<file path="src/rtl/mux2_8bit_ctrl.sv">
// Operand capture and select sequencer feeding a 2:1 byte multiplexer.
// Two operands arrive serially on din; a run then steps s through a mode-selected pattern.
module mux2_8bit_ctrl #(
  parameter int PERIOD = 4,
  parameter int NPHASE = 8
) (
  input  logic       clk,
  input  logic       reset,
  input  logic [7:0] din,
  input  logic       load,
  input  logic       start,
  input  logic [1:0] mode,
  output logic [7:0] d0,
  output logic [7:0] d1,
  output logic       s,
  output logic       busy,
  output logic       done,
  output logic       loaded
);

  localparam int CW = (PERIOD > 1) ? $clog2(PERIOD) : 1;
  localparam int PW = (NPHASE > 1) ? $clog2(NPHASE) : 1;
  localparam logic [CW-1:0] CYC_LAST = CW'(PERIOD - 1);
  localparam logic [PW-1:0] PH_LAST  = PW'(NPHASE - 1);

  typedef enum logic [1:0] {IDLE, RUN, DONE} state_t;

  state_t        state;
  logic          ptr;
  logic [CW-1:0] cyc_cnt;
  logic [PW-1:0] ph_cnt;
  logic [1:0]    mode_r;

  // Mode 11 picks whichever operand is larger so the mux passes the maximum.
  function automatic logic init_sel(input logic [1:0] m, input logic [7:0] a, input logic [7:0] b);
    case (m)
      2'b01:   return 1'b1;
      2'b11:   return (b > a);
      default: return 1'b0;
    endcase
  endfunction

  always_ff @(posedge clk) begin
    if (reset) begin
      state   <= IDLE;
      d0      <= '0;
      d1      <= '0;
      s       <= 1'b0;
      busy    <= 1'b0;
      done    <= 1'b0;
      loaded  <= 1'b0;
      ptr     <= 1'b0;
      cyc_cnt <= '0;
      ph_cnt  <= '0;
      mode_r  <= '0;
    end else begin
      done <= 1'b0;
      case (state)
        IDLE: begin
          if (start && loaded) begin
            state   <= RUN;
            busy    <= 1'b1;
            cyc_cnt <= '0;
            ph_cnt  <= '0;
            mode_r  <= mode;
            s       <= init_sel(mode, d0, d1);
          end else if (load) begin
            if (!ptr) begin
              d0  <= din;
              ptr <= 1'b1;
            end else begin
              d1     <= din;
              ptr    <= 1'b0;
              loaded <= 1'b1;
            end
          end
        end
        RUN: begin
          if (cyc_cnt == CYC_LAST) begin
            cyc_cnt <= '0;
            // The final wrap ends the run without a last toggle.
            if (ph_cnt == PH_LAST) begin
              state <= DONE;
              busy  <= 1'b0;
              done  <= 1'b1;
            end else begin
              ph_cnt <= ph_cnt + 1'b1;
              if (mode_r == 2'b10) s <= ~s;
            end
          end else begin
            cyc_cnt <= cyc_cnt + 1'b1;
          end
        end
        DONE: state <= IDLE;
        default: state <= IDLE;
      endcase
    end
  end

endmodule

</file>
<file path="config.mk">
export PLATFORM = ihp-sg13g2
export DESIGN_NAME = mux2_8bit_ctrl
export DESIGN_NICKNAME = d
export VERILOG_FILES = /design/src/rtl/mux2_8bit_ctrl.sv
export SDC_FILE = /design/constraint.sdc
export NUM_CORES = 1
export LEC_CHECK = 0
export BUFFER_PORTS_ARGS = -buffer_cell sg13g2_buf_2
export CAP_MARGIN = 20
export CORE_MARGIN = 30
export CORE_UTILIZATION = 55
export CTS_BUF_LIST = sg13g2_buf_8
export DETAILED_ROUTE_END_ITERATION = 16
export GPL_ROUTABILITY_DRIVEN = 0
export PLACE_DENSITY = 0.91
export SLEW_MARGIN = 25
export SYNTH_ARGS = -nofsm -noshare
export SYNTH_HDL_FRONTEND = slang
export SYNTH_SLANG_ARGS = --single-unit
</file>
<file path="constraint.sdc">
create_clock -name clk -period 2.43 [get_ports clk]
set_input_delay 0.486 -clock clk [delete_from_list [all_inputs] [get_ports clk]]
set_output_delay 0.486 -clock clk [all_outputs]
set_load 0.005 [all_outputs]
</file>
<file path="ihp-sg13g2_excerpts/config.mk">
# Some lines of ihp-sg13g2/config.mk
# The design's config.mk overrides what is set with ?=.
export DONT_USE_CELLS += \
sg13g2_lgcp_1 \
sg13g2_sighold \
sg13g2_slgcp_1 \
sg13g2_dfrbp_2
export IO_PLACER_V ?= Metal2
export IO_PLACER_H ?= Metal3
export CORE_MARGIN ?= 17.5
export PLACE_DENSITY ?= 0.65
export MIN_ROUTING_LAYER    ?= Metal2
export MAX_ROUTING_LAYER    ?= Metal5
</file>
<file path="ihp-sg13g2_excerpts/tech.lef">
# Some lines of ihp-sg13g2/lef/sg13g2_tech.lef
LAYER Metal2
  TYPE ROUTING ;
  DIRECTION VERTICAL ;
  PITCH 0.48 ;
  WIDTH 0.20 ;
END Metal2
LAYER Metal3
  TYPE ROUTING ;
  DIRECTION HORIZONTAL ;
  PITCH 0.42 ;
  WIDTH 0.20 ;
END Metal3
LAYER Metal4
  TYPE ROUTING ;
  DIRECTION VERTICAL ;
  PITCH 0.48 ;
  WIDTH 0.20 ;
END Metal4
LAYER Metal5
  TYPE ROUTING ;
  DIRECTION HORIZONTAL ;
  PITCH 0.42 ;
  WIDTH 0.20 ;
END Metal5
# Some lines of ihp-sg13g2/lef/sg13g2_stdcell.lef
SITE CoreSite
  CLASS CORE ;
  SIZE 0.48 BY 3.78 ;
END CoreSite
</file>
<file path="ihp-sg13g2_excerpts/setRC.tcl">
# Some lines of ihp-sg13g2/setRC.tcl
# Resistance in kohm and capacitance in pF, per um of wire. Final timing uses extracted values instead.
set_layer_rc -layer Metal2 -resistance 2.53519E-03 -capacitance 1.69121E-04
set_layer_rc -layer Metal3 -resistance 1.54329E-03 -capacitance 1.82832E-04
set_layer_rc -layer Metal4 -resistance 6.31424E-04 -capacitance 1.66454E-04
set_layer_rc -layer Metal5 -resistance 6.84051E-04 -capacitance 8.57431E-05
set_wire_rc -signal -resistance 2.07259E-03 -capacitance 1.73072E-04
set_wire_rc -clock -resistance 2.48603E-03 -capacitance 1.44812E-04
</file>
<file path="ihp-sg13g2_excerpts/cells.lib">
/* Parts of the Liberty data used for synthesis and timing (excerpt, values as in the source).
   Cells: for some kinds of gate, the type with the most total area after synthesis of run 1. Some
   cells of the worst setup path after layout of run 1 are included. Delay tables are given for some
   arcs of that path. Further tables are examples, with their first few index points only.
   Everything else is left out. */
/* ihp-sg13g2/lib/sg13g2_stdcell_typ_1p20V_25C.lib */
library (sg13g2_stdcell_typ_1p20V_25C) {
  delay_model : table_lookup;
  capacitive_load_unit (1,pf);
  leakage_power_unit : "1pW";
  time_unit : "1ns";
  voltage_unit : "1V";
  nom_temperature : 25;
  nom_voltage : 1.2;
  operating_conditions (sg13g2_stdcell_typ_1p20V_25C) {
    process : 1;
    temperature : 25;
    voltage : 1.2;
  }
  power_lut_template (POWER_7x7ds1) {
    variable_1 : input_transition_time;
    variable_2 : total_output_net_capacitance;
  }
  lu_table_template (TIMING_DELAY_7x7ds1) {
    variable_1 : input_net_transition;
    variable_2 : total_output_net_capacitance;
  }
  power_lut_template (passive_POWER_7x1ds1) {
    variable_1 : input_transition_time;
  }
  cell (sg13g2_a21oi_1) {
    area : 9.072;
    cell_leakage_power : 114.477;
    pin (Y) {
      direction : "output";
      function : "!((A1*A2)+B1)";
    }
    pin (A1) {
      direction : "input";
      capacitance : 0.00301392;
      rise_capacitance : 0.00298592;
      fall_capacitance : 0.00304192;
    }
    pin (A2) {
      direction : "input";
      capacitance : 0.00304949;
      rise_capacitance : 0.00309582;
      fall_capacitance : 0.00300316;
    }
    pin (B1) {
      direction : "input";
      capacitance : 0.00287829;
      rise_capacitance : 0.0029488;
      fall_capacitance : 0.00280779;
    }
  }
  cell (sg13g2_buf_1) {
    area : 7.2576;
    pin (X) {
      direction : "output";
      function : "A";
      timing () {
        related_pin : "A";
        timing_sense : positive_unate;
        timing_type : combinational;
        cell_fall (TIMING_DELAY_7x7ds1) {
          index_1 ("0.0186, 0.0966, 0.174, 0.3294, 0.6408, 1.263, 2.5074");
          index_2 ("0.001, 0.0234, 0.039, 0.0648, 0.108, 0.18, 0.3");
          values ( \
            "0.0526983, 0.107891, 0.142774, 0.200168, 0.296146, 0.455843, 0.722237", \
            "0.0854813, 0.142136, 0.177085, 0.234525, 0.330515, 0.491617, 0.756459", \
            "0.105421, 0.163464, 0.198522, 0.256115, 0.352066, 0.511884, 0.778005", \
            "0.132725, 0.194589, 0.229552, 0.287209, 0.383192, 0.54323, 0.809102", \
            "0.16867, 0.237272, 0.27227, 0.32979, 0.425438, 0.585066, 0.851331", \
            "0.212305, 0.292907, 0.329177, 0.387075, 0.482603, 0.641712, 0.908017", \
            "0.262584, 0.362418, 0.402889, 0.463657, 0.559591, 0.719389, 0.985341" \
          );
        }
      }
    }
    pin (A) {
      direction : "input";
      capacitance : 0.00226339;
      rise_capacitance : 0.00229273;
      fall_capacitance : 0.00223405;
    }
  }
  cell (sg13g2_dfrbpq_1) {
    area : 48.9888;
    cell_leakage_power : 510.516;
    pin (Q) {
      direction : "output";
      function : "IQ";
    }
    pin (CLK) {
      direction : "input";
      capacitance : 0.00276968;
      rise_capacitance : 0.00296935;
      fall_capacitance : 0.00253673;
      internal_power () {
        rise_power (passive_POWER_7x1ds1) {
          index_1 ("0.0186, 0.0966, 0.174");
          values ( \
            "0.0110468, 0.0106605, 0.0106869" \
          );
        }
      }
    }
    pin (D) {
      direction : "input";
      capacitance : 0.00141962;
      rise_capacitance : 0.00140953;
      fall_capacitance : 0.00142972;
    }
    pin (RESET_B) {
      direction : "input";
      capacitance : 0.00508666;
      rise_capacitance : 0.00509659;
      fall_capacitance : 0.00507838;
    }
    ff (IQ,IQN) {
      clear : "RESET_B'";
      clocked_on : "CLK";
      next_state : "D";
    }
  }
  cell (sg13g2_nand2_1) {
    area : 7.2576;
    cell_leakage_power : 81.2456;
    pin (Y) {
      direction : "output";
      function : "!(A*B)";
      timing () {
        related_pin : "B";
        timing_sense : negative_unate;
        timing_type : combinational;
        cell_rise (TIMING_DELAY_7x7ds1) {
          index_1 ("0.0186, 0.0966, 0.174, 0.3294, 0.6408, 1.263, 2.5074");
          index_2 ("0.001, 0.0234, 0.039, 0.0648, 0.108, 0.18, 0.3");
          values ( \
            "0.0264791, 0.090237, 0.133536, 0.204924, 0.324401, 0.523744, 0.855106", \
            "0.0522366, 0.133473, 0.178013, 0.249646, 0.36911, 0.568743, 0.899858", \
            "0.0659379, 0.1681, 0.217453, 0.29175, 0.411651, 0.610547, 0.942475", \
            "0.0840519, 0.222351, 0.284003, 0.369849, 0.497313, 0.699015, 1.03054", \
            "0.106256, 0.301444, 0.384298, 0.495999, 0.649235, 0.869541, 1.20945", \
            "0.131124, 0.403961, 0.522651, 0.673976, 0.877915, 1.15026, 1.53505", \
            "0.154918, 0.530652, 0.699457, 0.919187, 1.20134, 1.57142, 2.06205" \
          );
        }
      }
      internal_power () {
        related_pin : "B";
        rise_power (POWER_7x7ds1) {
          index_1 ("0.0186, 0.0966, 0.174");
          index_2 ("0.001, 0.0234, 0.039");
          values ( \
            "0.00191815, 0.00206323, 0.00203896", \
            "0.00176814, 0.00192937, 0.00193448", \
            "0.00188254, 0.00186873, 0.00190522" \
          );
        }
      }
    }
    pin (A) {
      direction : "input";
      capacitance : 0.00288593;
      rise_capacitance : 0.00292764;
      fall_capacitance : 0.00284422;
    }
    pin (B) {
      direction : "input";
      capacitance : 0.00297812;
      rise_capacitance : 0.00309603;
      fall_capacitance : 0.0028602;
    }
  }
  cell (sg13g2_o21ai_1) {
    area : 9.072;
    cell_leakage_power : 126.64;
    pin (Y) {
      direction : "output";
      function : "!((A1+A2)*B1)";
    }
    pin (A1) {
      direction : "input";
      capacitance : 0.00337155;
      rise_capacitance : 0.00346418;
      fall_capacitance : 0.00327892;
    }
    pin (A2) {
      direction : "input";
      capacitance : 0.0033406;
      rise_capacitance : 0.00352754;
      fall_capacitance : 0.00315366;
    }
    pin (B1) {
      direction : "input";
      capacitance : 0.00320963;
      rise_capacitance : 0.00329962;
      fall_capacitance : 0.00311964;
    }
  }
  cell (sg13g2_or2_1) {
    area : 9.072;
    pin (X) {
      direction : "output";
      function : "(A+B)";
      timing () {
        related_pin : "B";
        timing_sense : positive_unate;
        timing_type : combinational;
        cell_fall (TIMING_DELAY_7x7ds1) {
          index_1 ("0.0186, 0.0966, 0.174, 0.3294, 0.6408, 1.263, 2.5074");
          index_2 ("0.001, 0.0234, 0.039, 0.0648, 0.108, 0.18, 0.3");
          values ( \
            "0.0860163, 0.150795, 0.186651, 0.244755, 0.340859, 0.500857, 0.767174", \
            "0.117977, 0.183621, 0.219802, 0.277703, 0.373874, 0.533891, 0.800031", \
            "0.140645, 0.207804, 0.244218, 0.302437, 0.398807, 0.558768, 0.825166", \
            "0.173712, 0.24389, 0.280525, 0.338969, 0.435678, 0.595908, 0.862273", \
            "0.219241, 0.296161, 0.333912, 0.39195, 0.488291, 0.648049, 0.914875", \
            "0.278542, 0.368128, 0.406942, 0.465618, 0.561354, 0.720658, 0.987016", \
            "0.355177, 0.464747, 0.507278, 0.568846, 0.667107, 0.827075, 1.09223" \
          );
        }
      }
    }
    pin (A) {
      direction : "input";
      capacitance : 0.00246875;
      rise_capacitance : 0.0024593;
      fall_capacitance : 0.00247819;
    }
    pin (B) {
      direction : "input";
      capacitance : 0.00229712;
      rise_capacitance : 0.00234896;
      fall_capacitance : 0.00224527;
    }
  }
}
</file>
* The excerpt's cells in the synthesized netlist of run 1 *
cells by type
  cell type                      count  area of all instances (um^2)
  dfrbpq_1                       30     1469.7
  nand2_1                        38     275.8
  a21oi_1                        25     226.8
  o21ai_1                        11     99.8
  buf_1                          2      14.5
  or2_1                          1      9.1
  types not in the excerpt (22)  73     725.7
  total                          180    2821.3

* Worst setup path after layout of run 1, arc by arc *
Extracted parasitics: loads include the wires, and delays are computed at the effective capacitance, not at the whole load.

start of the path
  path kind = in2reg
  input arrival = 0.4860 ns

arcs
  cell type  timing arc  edges         input wire delay (ns)  input slew (ns)  fanout  load (pF)  arc delay (ns)
  buf_2      A to X      fall to fall  0.0001                 0.0001           2       0.0085     0.0624
  nand2_1    B to Y      fall to rise  0.0001                 0.0252           3       0.0134     0.0646
  nand3_1    B to Y      rise to fall  0.0001                 0.0689           5       0.0270     0.2319
  or2_1      B to X      fall to fall  0.0003                 0.2391           5       0.0266     0.2302
  buf_1      A to X      fall to fall  0.0002                 0.0974           5       0.0209     0.1360
  nand2_1    B to Y      fall to rise  0.0002                 0.0737           1       0.0056     0.0602
  a21oi_1    A2 to Y     rise to fall  0.0001                 0.0451           1       0.0027     0.0607

end of the path
  arrival = 1.3330 ns
  data required time = 2.4699 ns
  path slack = 1.1369 ns

==> results of run 1 <==
[registers in the layout, indices dropped and copies added, names as in the netlist]
register and flops:
d0 8, d1 8, ph_cnt 3, cyc_cnt 2, mode_r 2, state 2
busy 1, done 1, loaded 1, ptr 1, s 1
[worst max-delay path by stage]
stage,to,slack (ps)
2_1_floorplan,s$_SDFFE_PP0P_,1180
3_3_place_gp,d1[4]$_SDFFE_PP0P_,1030
3_5_place_dp,d1[5]$_SDFFE_PP0P_,970
4_1_cts,d1[5]$_SDFFE_PP0P_,1150
5_1_grt,d1[5]$_SDFFE_PP0P_,1050
6_report,d1[5]$_SDFFE_PP0P_,1140
[synth_stat cells (3+ instances only)]
cell and count:
a21oi_1 25, and2_1 4, dfrbpq_1 30, inv_1 7
nand2_1 38, nand2b_1 11, nand4_1 5, nor2_1 10
nor2b_1 5, nor3_1 8, o21ai_1 11, xor2_1 3
[metal layers]
layer   track usage  vias up
Metal1            -      754
Metal2        0.120      579
Metal3       0.0686       14
Metal4            0        2
Metal5            0        -
[stage by stage]
stage	util	cell area (sq um)	setup slack (ps)	hold WS (ps)	total power [uW]
global placement	0.688	3330	1030	297	809
floorplan	-	3030	1180	283	773
detailed placement	0.688	3330	974	306	813
CTS	0.735	3550	1150	314	1230
global route	0.735	3550	1050	323	1260
finish	0.735	3550	1140	313	1220
[cell families after synthesis]
family	Yosys count
AND/OR/NAND/NOR	91
flip-flops	30
other	1
AO/OA/AOI/OAI	40
XOR/XNOR	5
buffers and inverters	11
multiplexers	2
[tightest hold or removal path: stages, from the launching register on]
cell and delay, ps:
dfrbpq_1 170, nand2b_1 40, a21oi_1 60
[layout make-up]
class	count	area (sq um)	area share
clock buffers	9	212	0.0598
clock inverters	2	10.9	0.00307
inverters	7	38.1	0.0107
multi-input cells	138	1260	0.355
flip-flops and latches	30	1470	0.414
tie cells	30	218	0.0613
repair buffers	39	343	0.0966
[power by group]
part | switching (uW) | internal, uW | total (uW)
sequential | 13.7 | 697 | 711
combinational | 54.2 | 42.8 | 97.0
clock | 140 | 273 | 414
[cells in the final DEF (no fill, tap or decap), drive strengths merged, types with 2 or more instances in the layout]
cell type	instances
a21oi	25
a22oi	2
and2	4
buf	48
dfrbpq	30
inv	9
mux2	2
nand2	38
nand2b	13
nand3	2
nand4	5
nor2	12
nor2b	6
nor3	8
o21ai	11
tiehi	30
xnor2	2
xor2	3
==> results.sh, run 1 <==
export IMPL_outcome="complete, no violations"
export IMPL_firstDrtPassIters=4
export IMPL_ctsHoldBuffers=0
export IMPL_route_detailed_drc=0
export IMPL_number_of_placed_instances_taps_included=244
export IMPL_hold_viol_final=0
export IMPL_timing_critical_path_to_type="flop"
export IMPL_critical_path_reg2reg_startpoint="state[1]$_SDFFE_PP0P_"
export IMPL_synthXorXnorAreaFrac=0.0257
export IMPL_power_ir_vdd_worst_uv=3100
export IMPL_area_growth_synth_to_final_pct=25.9
export IMPL_drt_total_wl_um=5590
export IMPL_relSlewSlack=0.905
export IMPL_hold_path_cell_count=2
export IMPL_synthMuxAreaShare=0.0129
export IMPL_static_leakage_power_uw=0.0954
export IMPL_worstSkewPairLatency_ps=170
export IMPL_grt_pass1_wl_um=8780
export IMPL_category_of_cells_accounting_for_the_largest_share_of_critical_path_delay="simple AND/OR/NAND/NOR gates"
export IMPL_netlist_area_leader_share=0.521
export IMPL_maxClockFrequency_mhz=773
export IMPL_holdCritStartpoint="mode_r[1]$_SDFFE_PP0P_"
export IMPL_layout_worst_path_cycle_share=0.532
export IMPL_worst_pin_slew_ps=239
export IMPL_fin_tns_setup_ps=0
export IMPL_cts_root_buffer_cell="buf_8"
export IMPL_setup_worst_path_class="input pin to flop"
export IMPL_yosysTopAreaCell="dfrbpq_1"
export IMPL_yosysSeqAreaShare=0.521
export IMPL_dp_hpwl_um=4390
export IMPL_yosys_cell_types_count=28
export IMPL_fp_row_count=18
export IMPL_clock_sink_count=30
export IMPL_timing_final_max_slew_violations=0
export IMPL_max_cap_violations=0
export IMPL_critical_path_top_cell_by_count="nand2_1"
export IMPL_synth_top_cells_by_area="dfrbpq_1, nand2_1, a21oi_1"
export IMPL_vias_in_the_first_global_route=1413
export IMPL_synth_ff_latch_count=30
export IMPL_grt_overflow_total=0
export IMPL_max_h_tree_level=3
export IMPL_synth_simple_gate_area_share=0.275
export IMPL_post_cts_setup_buffer_count=0
export IMPL_clock_skew_ps=3.22
export IMPL_synth_main_ff_cell="dfrbpq_1"
export IMPL_crit_slowest_cell="nand3_1"
export IMPL_crit_required_ps=2470
export IMPL_globalRouteTotalUtil=0.0458
export IMPL_setup_worst_path_start="start"
export IMPL_layout_filler_cells=240
export IMPL_power_density_mw_per_mm2=344
export IMPL_nNetsFinal=269
export IMPL_maximum_number_of_pins_on_one_net_before_global_route_repair=9
export IMPL_r2r_end="d1[5]$_SDFFE_PP0P_"
export IMPL_wl_metal4_um=67
export IMPL_critical_path_peak_fanout=5
export IMPL_grt_antenna_before_repair=0
export IMPL_routedLengthmetal2_um=3240
export IMPL_post_drt_via_cell_ratio=5.29
export IMPL_critical_path_max_stage_delay_ps=230
export IMPL_dominant_combinational_cell_family_by_area_after_synthesis="simple AND/OR/NAND/NOR gates"
export IMPL_timing_critical_path_cells="buf_2 -> nand2_1 -> nand3_1 -> or2_1 -> buf_1 -> nand2_1 -> a21oi_1"
export IMPL_reg2regPathDepth=6
export IMPL_clock_path_buffers=2
export IMPL_post_synth_cell_area_avg_sq_um=15.7
export IMPL_clkTransAtPathRegs_ps=30
export IMPL_synth_area_sq_mm=0.00282
export IMPL_cp_start_kind="input pin"
export IMPL_crit_buf_inv=2
export IMPL_chipWidth_um=132
export IMPL_die_area_sq_mm=0.0173
export IMPL_cp_data_arrival_time_ps=1330
export IMPL_worst_path_stages=7
export IMPL_timing_hold_worst_endpoint="mode_r[1]$_SDFFE_PP0P_"
export IMPL_start_util=0.584
export IMPL_yosysWarnings=1
export IMPL_routedWlPerCell_um=21.9
export IMPL_route_vias_total=1349
export IMPL_place_port_buffers=33
export IMPL_wl_metal3_um=2250
export IMPL_cts_buffers=9
export IMPL_maxUsedRoutingLayer="Metal5"
export IMPL_drt_iter0_markers=85
export IMPL_compound_gate_fraction_of_synth_area=0.133
export IMPL_unrepaired_setup_endpoints_after_global_routing="false"
export IMPL_io_pins=34
export IMPL_fanout_violations=0
export IMPL_synthesis_instances=180
export IMPL_antenna_left=0
export IMPL_tap_cells=0
export IMPL_cts_repair_resized=0
export IMPL_antenna_diode_count=0
export IMPL_setup_violations=0
export IMPL_finish_cell_count_without_fillers=255
export IMPL_hold_class="flop to flop"
export IMPL_cts_tree="built"
export IMPL_drive_above_1_share=0.184
export IMPL_r2r_setup_slack_ps=1180
export IMPL_core_area_sq_mm=0.00483
export IMPL_dieHeight_um=132
export IMPL_layout_min_cycle_time_ps=1290
Note: power is estimated with default switching activity, not from simulation.
==> run 2, diff against run 1 <==
CORE_UTILIZATION = 51   (was 55)
PLACE_DENSITY = 0.89   (was 0.91)
clock period = 1.08 ns   (was 2.43 ns; I/O delays follow)
==> run 2 against run 1 <==
- worst hold slack got worse by 88 ps
- sequential power rose by 130%
- global-route usage about the same
- core utilization decreased by 3.3 points
- clock skew up 1.3 ps
- flip-flop and latch count unchanged
- clock power up 120%
- die area grew 4.2%
- via count rose by 7.6%
- routed wire length is 5.7% higher
- critical path type is now flop to flop
- largest cell class unchanged
==> results.sh, run 2 (synthesized netlist as in run 1, its figures left out) <==
export IMPL_cts_buffers=9
export IMPL_cts_tree="built"
export IMPL_timing_critical_path_cells="nor2_2 -> nand3_1 -> buf_1 -> nand2b_2 -> buf_4 -> nand2_1 -> a21oi_1"
export IMPL_globalRouteTotalUtil=0.0461
export IMPL_dieHeight_um=134
export IMPL_io_pins=34
export IMPL_nNetsFinal=284
export IMPL_chipWidth_um=134
export IMPL_clkTransAtPathRegs_ps=20
export IMPL_r2r_setup_slack_ps=50
export IMPL_post_drt_via_cell_ratio=5.37
export IMPL_maxUsedRoutingLayer="Metal5"
export IMPL_firstDrtPassIters=4
export IMPL_unrepaired_setup_endpoints_after_global_routing="true"
export IMPL_fanout_violations=0
export IMPL_crit_required_ps=1130
export IMPL_routedWlPerCell_um=21.9
export IMPL_critical_path_max_stage_delay_ps=210
export IMPL_final_common_cell="nand2_1"
export IMPL_static_leakage_power_uw=0.118
export IMPL_power_ir_vdd_worst_uv=5510
export IMPL_grt_overflow_total=0
export IMPL_layout_min_cycle_time_ps=1030
export IMPL_clock_skew_ps=4.52
export IMPL_timing_hold_worst_endpoint="d1[5]$_SDFFE_PP0P_"
export IMPL_fp_row_count=19
export IMPL_seq_power_share=0.577
export IMPL_dp_hpwl_um=4600
export IMPL_tap_cells=0
export IMPL_maximum_number_of_pins_on_one_net_before_global_route_repair=9
export IMPL_cp_data_arrival_time_ps=1080
export IMPL_wl_metal3_um=2400
export IMPL_setup_worst_path_class="flop to flop"
export IMPL_relSlewSlack=0.907
export IMPL_top_regs="d0 x8, d1 x8, ph_cnt x3"
export IMPL_worstSkewPairLatency_ps=170
export IMPL_maxClockFrequency_mhz=968
export IMPL_drt_total_wl_um=5900
export IMPL_p_sw_uw=471
export IMPL_place_port_buffers=33
export IMPL_finish_cell_count_without_fillers=270
export IMPL_power_switching_share=0.170
export IMPL_layout_worst_path_cycle_share=0.957
export IMPL_drive_above_1_share=0.219
export IMPL_power_density_mw_per_mm2=745
export IMPL_critical_path_peak_fanout=6
export IMPL_drt_iter0_markers=91
export IMPL_timing_final_max_slew_violations=0
export IMPL_number_of_placed_instances_taps_included=255
export IMPL_r2r_end="d0[5]$_SDFFE_PP0P_"
export IMPL_max_cap_violations=0
export IMPL_hold_viol_final=0
export IMPL_critical_path_reg2reg_startpoint="state[1]$_SDFFE_PP0P_"
export IMPL_core_area_sq_mm=0.00531
export IMPL_outcome="complete, no violations"
export IMPL_vias_in_the_first_global_route=1473
export IMPL_cp_start_kind="flop"
export IMPL_max_h_tree_level=3
export IMPL_utilization=0.701
export IMPL_layout_cells_most_common_list="nand2_1, buf_2, tiehi"
export IMPL_grt_antenna_before_repair=0
export IMPL_hold_path_cell_count=3
export IMPL_power_clock_fraction=0.333
export IMPL_clock_sink_count=30
export IMPL_routedLengthmetal2_um=3350
export IMPL_clock_path_buffers=2
export IMPL_crit_slowest_cell="dfrbpq_1"
export IMPL_antenna_left=0
export IMPL_wl_metal4_um=139
export IMPL_start_util=0.531
export IMPL_total_power_uw=2770
export IMPL_reg2regPathDepth=7
export IMPL_route_detailed_drc=0
export IMPL_ctsHoldBuffers=0
export IMPL_worst_pin_slew_ps=234
export IMPL_setup_violations=0
export IMPL_grt_pass1_wl_um=9040
export IMPL_hold_class="input pin to flop"
export IMPL_area_growth_synth_to_final_pct=32.0
export IMPL_power_combinational_fraction=0.090
export IMPL_antenna_diode_count=0
export IMPL_die_area_sq_mm=0.0181
export IMPL_cts_root_buffer_cell="buf_8"
export IMPL_power_internal_uw=2300
export IMPL_holdCritStartpoint="din[5]"
export IMPL_route_vias_total=1451
export IMPL_timing_critical_path_to_type="flop"
export IMPL_hold_slack_ps=225
## run 2: cell types whose count changed in the layout (fill, tap and decap cells not counted)
cell and delta:
and2_1 -1, buf_8 +2, nor2_2 +1, dfrbpq_1 -3, dfrbpq_2 +3, buf_1 +8
buf_2 +3, buf_4 +2, nor2_1 -1, and2_2 +1
## run 2: worst max path at each step
| stage | start | endpoint | cells after the start |
|---|---|---|---|
| after CTS | cyc_cnt[0]$_SDFFE_PP0P_ | s$_SDFFE_PP0P_ | 7 |
| final | state[1]$_SDFFE_PP0P_ | d0[5]$_SDFFE_PP0P_ | 7 |
| after global routing | state[1]$_SDFFE_PP0P_ | d0[4]$_SDFFE_PP0P_ | 7 |
| after detailed placement | start | s$_SDFFE_PP0P_ | 8 |
| after floorplan | state[0]$_SDFFE_PP0P_ | s$_SDFFE_PP0P_ | 6 |
| after global placement | start | s$_SDFFE_PP0P_ | 7 |
## run 2: through the flow
step / worst slack (ps) / TNS (ps) / area [sq um]
after global placement: 53.1 / 0 / 3430
final: 46.6 / 0 / 3720
after detailed placement: 6.55 / 0 / 3430
after global routing: -47.6 / -217 / 3720
after floorplan: 9.78 / 0 / 3030
after CTS: 14.3 / 0 / 3650
## run 2: power groups by stage
stage | registers, uW | logic, uW | clock network [uW]
floorplan | 1610 | 135 | 0
global placement | 1610 | 227 | 0
detailed placement | 1610 | 233 | 0
CTS | 1600 | 233 | 947
global route | 1600 | 276 | 990
finish | 1600 | 249 | 925
## run 2: what timing repair did
action,CTS,global route
resized for setup,0,6
endpoints found under the setup margin,0,17
setup buffers,0,4
## run 2: metal layers
metal   GRT usage  vias up
Metal5          0        -
Metal4          0        3
Metal3     0.0700       33
Metal2      0.120      633
Metal1          -      782
## run 2: area by class of cell
class                   count  area [sq um]
multi-input cells         138          1260
repair buffers             54           504
clock buffers               9           212
flip-flops and latches     30          1480
inverters                   7          38.1
fillers                   270          1590
clock inverters             2          10.9
tie cells                  30           218
## run 2: worst max-delay path, delay by kind of cell (launching register included)
family          cells  cell delay (ps)
buf+inv             2              250
compound gates      1               60
flops               1              210
simple gates        4              380
==> run 3, diff against run 2 <==
RECOVER_POWER = 25   (was default)
==> run 3 against run 2 <==
- count of clock-buffer cells in the layout unchanged
- clock skew about the same
- total power fell by 0.13%
- largest power group unchanged
- sequential share of layout area grew 0.23 points
- register-to-register slack about the same
- sequential power barely moved
- die area did not move
- global-route usage did not move
- setup slack got worse by 0.92 ps
==> results.sh, run 3 (synthesized netlist as in run 1, its figures left out) <==
export IMPL_route_detailed_drc=0
export IMPL_wl_metal3_um=2420
export IMPL_antenna_diode_count=0
export IMPL_layout_filler_cells=274
export IMPL_worst_pin_slew_ps=234
export IMPL_dp_hpwl_um=4600
export IMPL_relSlewSlack=0.907
export IMPL_cts_buffers=9
export IMPL_clkTransAtPathRegs_ps=20
export IMPL_dieHeight_um=134
export IMPL_clock_skew_ps=4.54
export IMPL_layout_worst_path_cycle_share=0.958
export IMPL_fanout_violations=0
export IMPL_cp_data_arrival_time_ps=1080
export IMPL_chipWidth_um=134
export IMPL_routedWlPerCell_um=21.9
export IMPL_max_h_tree_level=3
export IMPL_cts_tree="built"
export IMPL_setup_violations=0
export IMPL_antenna_left=0
export IMPL_routedLengthmetal2_um=3360
export IMPL_r2r_setup_slack_ps=50
export IMPL_fp_row_count=19
export IMPL_area_growth_synth_to_final_pct=31.2
export IMPL_start_util=0.531
export IMPL_setup_worst_path_class="flop to flop"
export IMPL_clock_sink_count=30
export IMPL_worstSkewPairLatency_ps=170
export IMPL_clock_path_buffers=2
export IMPL_hold_viol_final=0
export IMPL_ctsHoldBuffers=0
export IMPL_layout_min_cycle_time_ps=1030
export IMPL_layout_cells_most_common_list="nand2_1, tiehi, dfrbpq_1"
export IMPL_grt_pass1_wl_um=9040
export IMPL_max_cap_violations=0
export IMPL_nNetsFinal=284
export IMPL_route_vias_total=1465
export IMPL_place_port_buffers=33
export IMPL_post_drt_via_cell_ratio=5.43
export IMPL_grt_overflow_total=0
export IMPL_fin_ws_ps=45.7
export IMPL_power_density_mw_per_mm2=748
export IMPL_die_area_sq_mm=0.0181
export IMPL_drt_total_wl_um=5920
export IMPL_crit_required_ps=1130
export IMPL_tap_cells=0
export IMPL_critical_path_peak_fanout=6
export IMPL_maxClockFrequency_mhz=967
export IMPL_outcome="complete, no violations"
export IMPL_place_worst_setup_slack_ps=6.55
export IMPL_wl_metal4_um=120
export IMPL_fin_tns_setup_ps=0
export IMPL_static_leakage_power_uw=0.118
export IMPL_power_ir_vdd_worst_uv=4100
export IMPL_core_area_sq_mm=0.00531
export IMPL_maximum_number_of_pins_on_one_net_before_global_route_repair=9
export IMPL_maxUsedRoutingLayer="Metal5"
export IMPL_top_regs="d0 x8, d1 x8, ph_cnt x3"
export IMPL_io_pins=34
export IMPL_vias_in_the_first_global_route=1473
export IMPL_unrepaired_setup_endpoints_after_global_routing="true"
export IMPL_cp_start_kind="flop"
export IMPL_grt_antenna_before_repair=0
export IMPL_hold_class="input pin to flop"
export IMPL_timing_critical_path_to_type="flop"
export IMPL_drt_iter0_markers=81
export IMPL_drive_above_1_share=0.174
export IMPL_timing_final_max_slew_violations=0
export IMPL_cts_root_buffer_cell="buf_8"
export IMPL_final_common_cell="nand2_1"
export IMPL_globalRouteTotalUtil=0.0461
export IMPL_firstDrtPassIters=4
## run 3: changes by cell type in the layout (fill, tap and decap cells not counted)
cell   delta
buf_1    +12
buf_2    -12
## run 3: repair_timing
item                                    in CTS  in global routing
setup buffers                                0                  4
resized for setup                            0                  6
endpoints found under the setup margin       0                 17
## run 3: per-stage QoR
stage          utilization  hold WS [ps]  cell area (sq um)  total power, uW  std cells
5_1_grt              0.697           215               3700             2860        270
3_5_place_dp         0.645           299               3430             1840        255
4_1_cts              0.687           216               3650             2780        266
6_report             0.697           225               3700             2770        270
3_3_place_gp         0.645           298               3430             1830        255
2_1_floorplan            -           283               3030             1740        209
## run 3: metal layers
layer | GRT usage | vias up
Metal1 | - | 782
Metal2 | 0.120 | 651
Metal3 | 0.0700 | 29
Metal4 | 0 | 3
Metal5 | 0 | -
## run 3: path summary, 6_finish.rpt
| path | startpoint | to | cells after the start |
|---|---|---|---|
| worst max-delay path | state[1]$_SDFFE_PP0P_ | d0[5]$_SDFFE_PP0P_ | 7 |
| worst min-delay path | din[5] | d1[5]$_SDFFE_PP0P_ | 3 |
| worst max register to register | state[1]$_SDFFE_PP0P_ | d0[5]$_SDFFE_PP0P_ | 7 |
| worst min register to register | mode_r[1]$_SDFFE_PP0P_ | mode_r[1]$_SDFFE_PP0P_ | 2 |
## run 3: critical path: stages (launching register included)
cell and delay [ps]:
dfrbpq_1 210, nor2_2 80, nand3_1 100, buf_1 140
nand2b_2 160, buf_4 110, nand2_1 40, a21oi_1 60
## run 3: power breakdown
part	total [uW]	internal (uW)	switching, uW
clock	926	615	311
sequential	1600	1570	29.5
combinational	244	113	131
## run 3: final cells by class
class / instances / area (sq um) / share of cell area
flip-flops and latches: 30 / 1480 / 0.399
inverters: 7 / 38.1 / 0.0103
clock inverters: 2 / 10.9 / 0.00294
repair buffers: 54 / 483 / 0.130
clock buffers: 9 / 212 / 0.0574
multi-input cells: 138 / 1260 / 0.342
tie cells: 30 / 218 / 0.0588
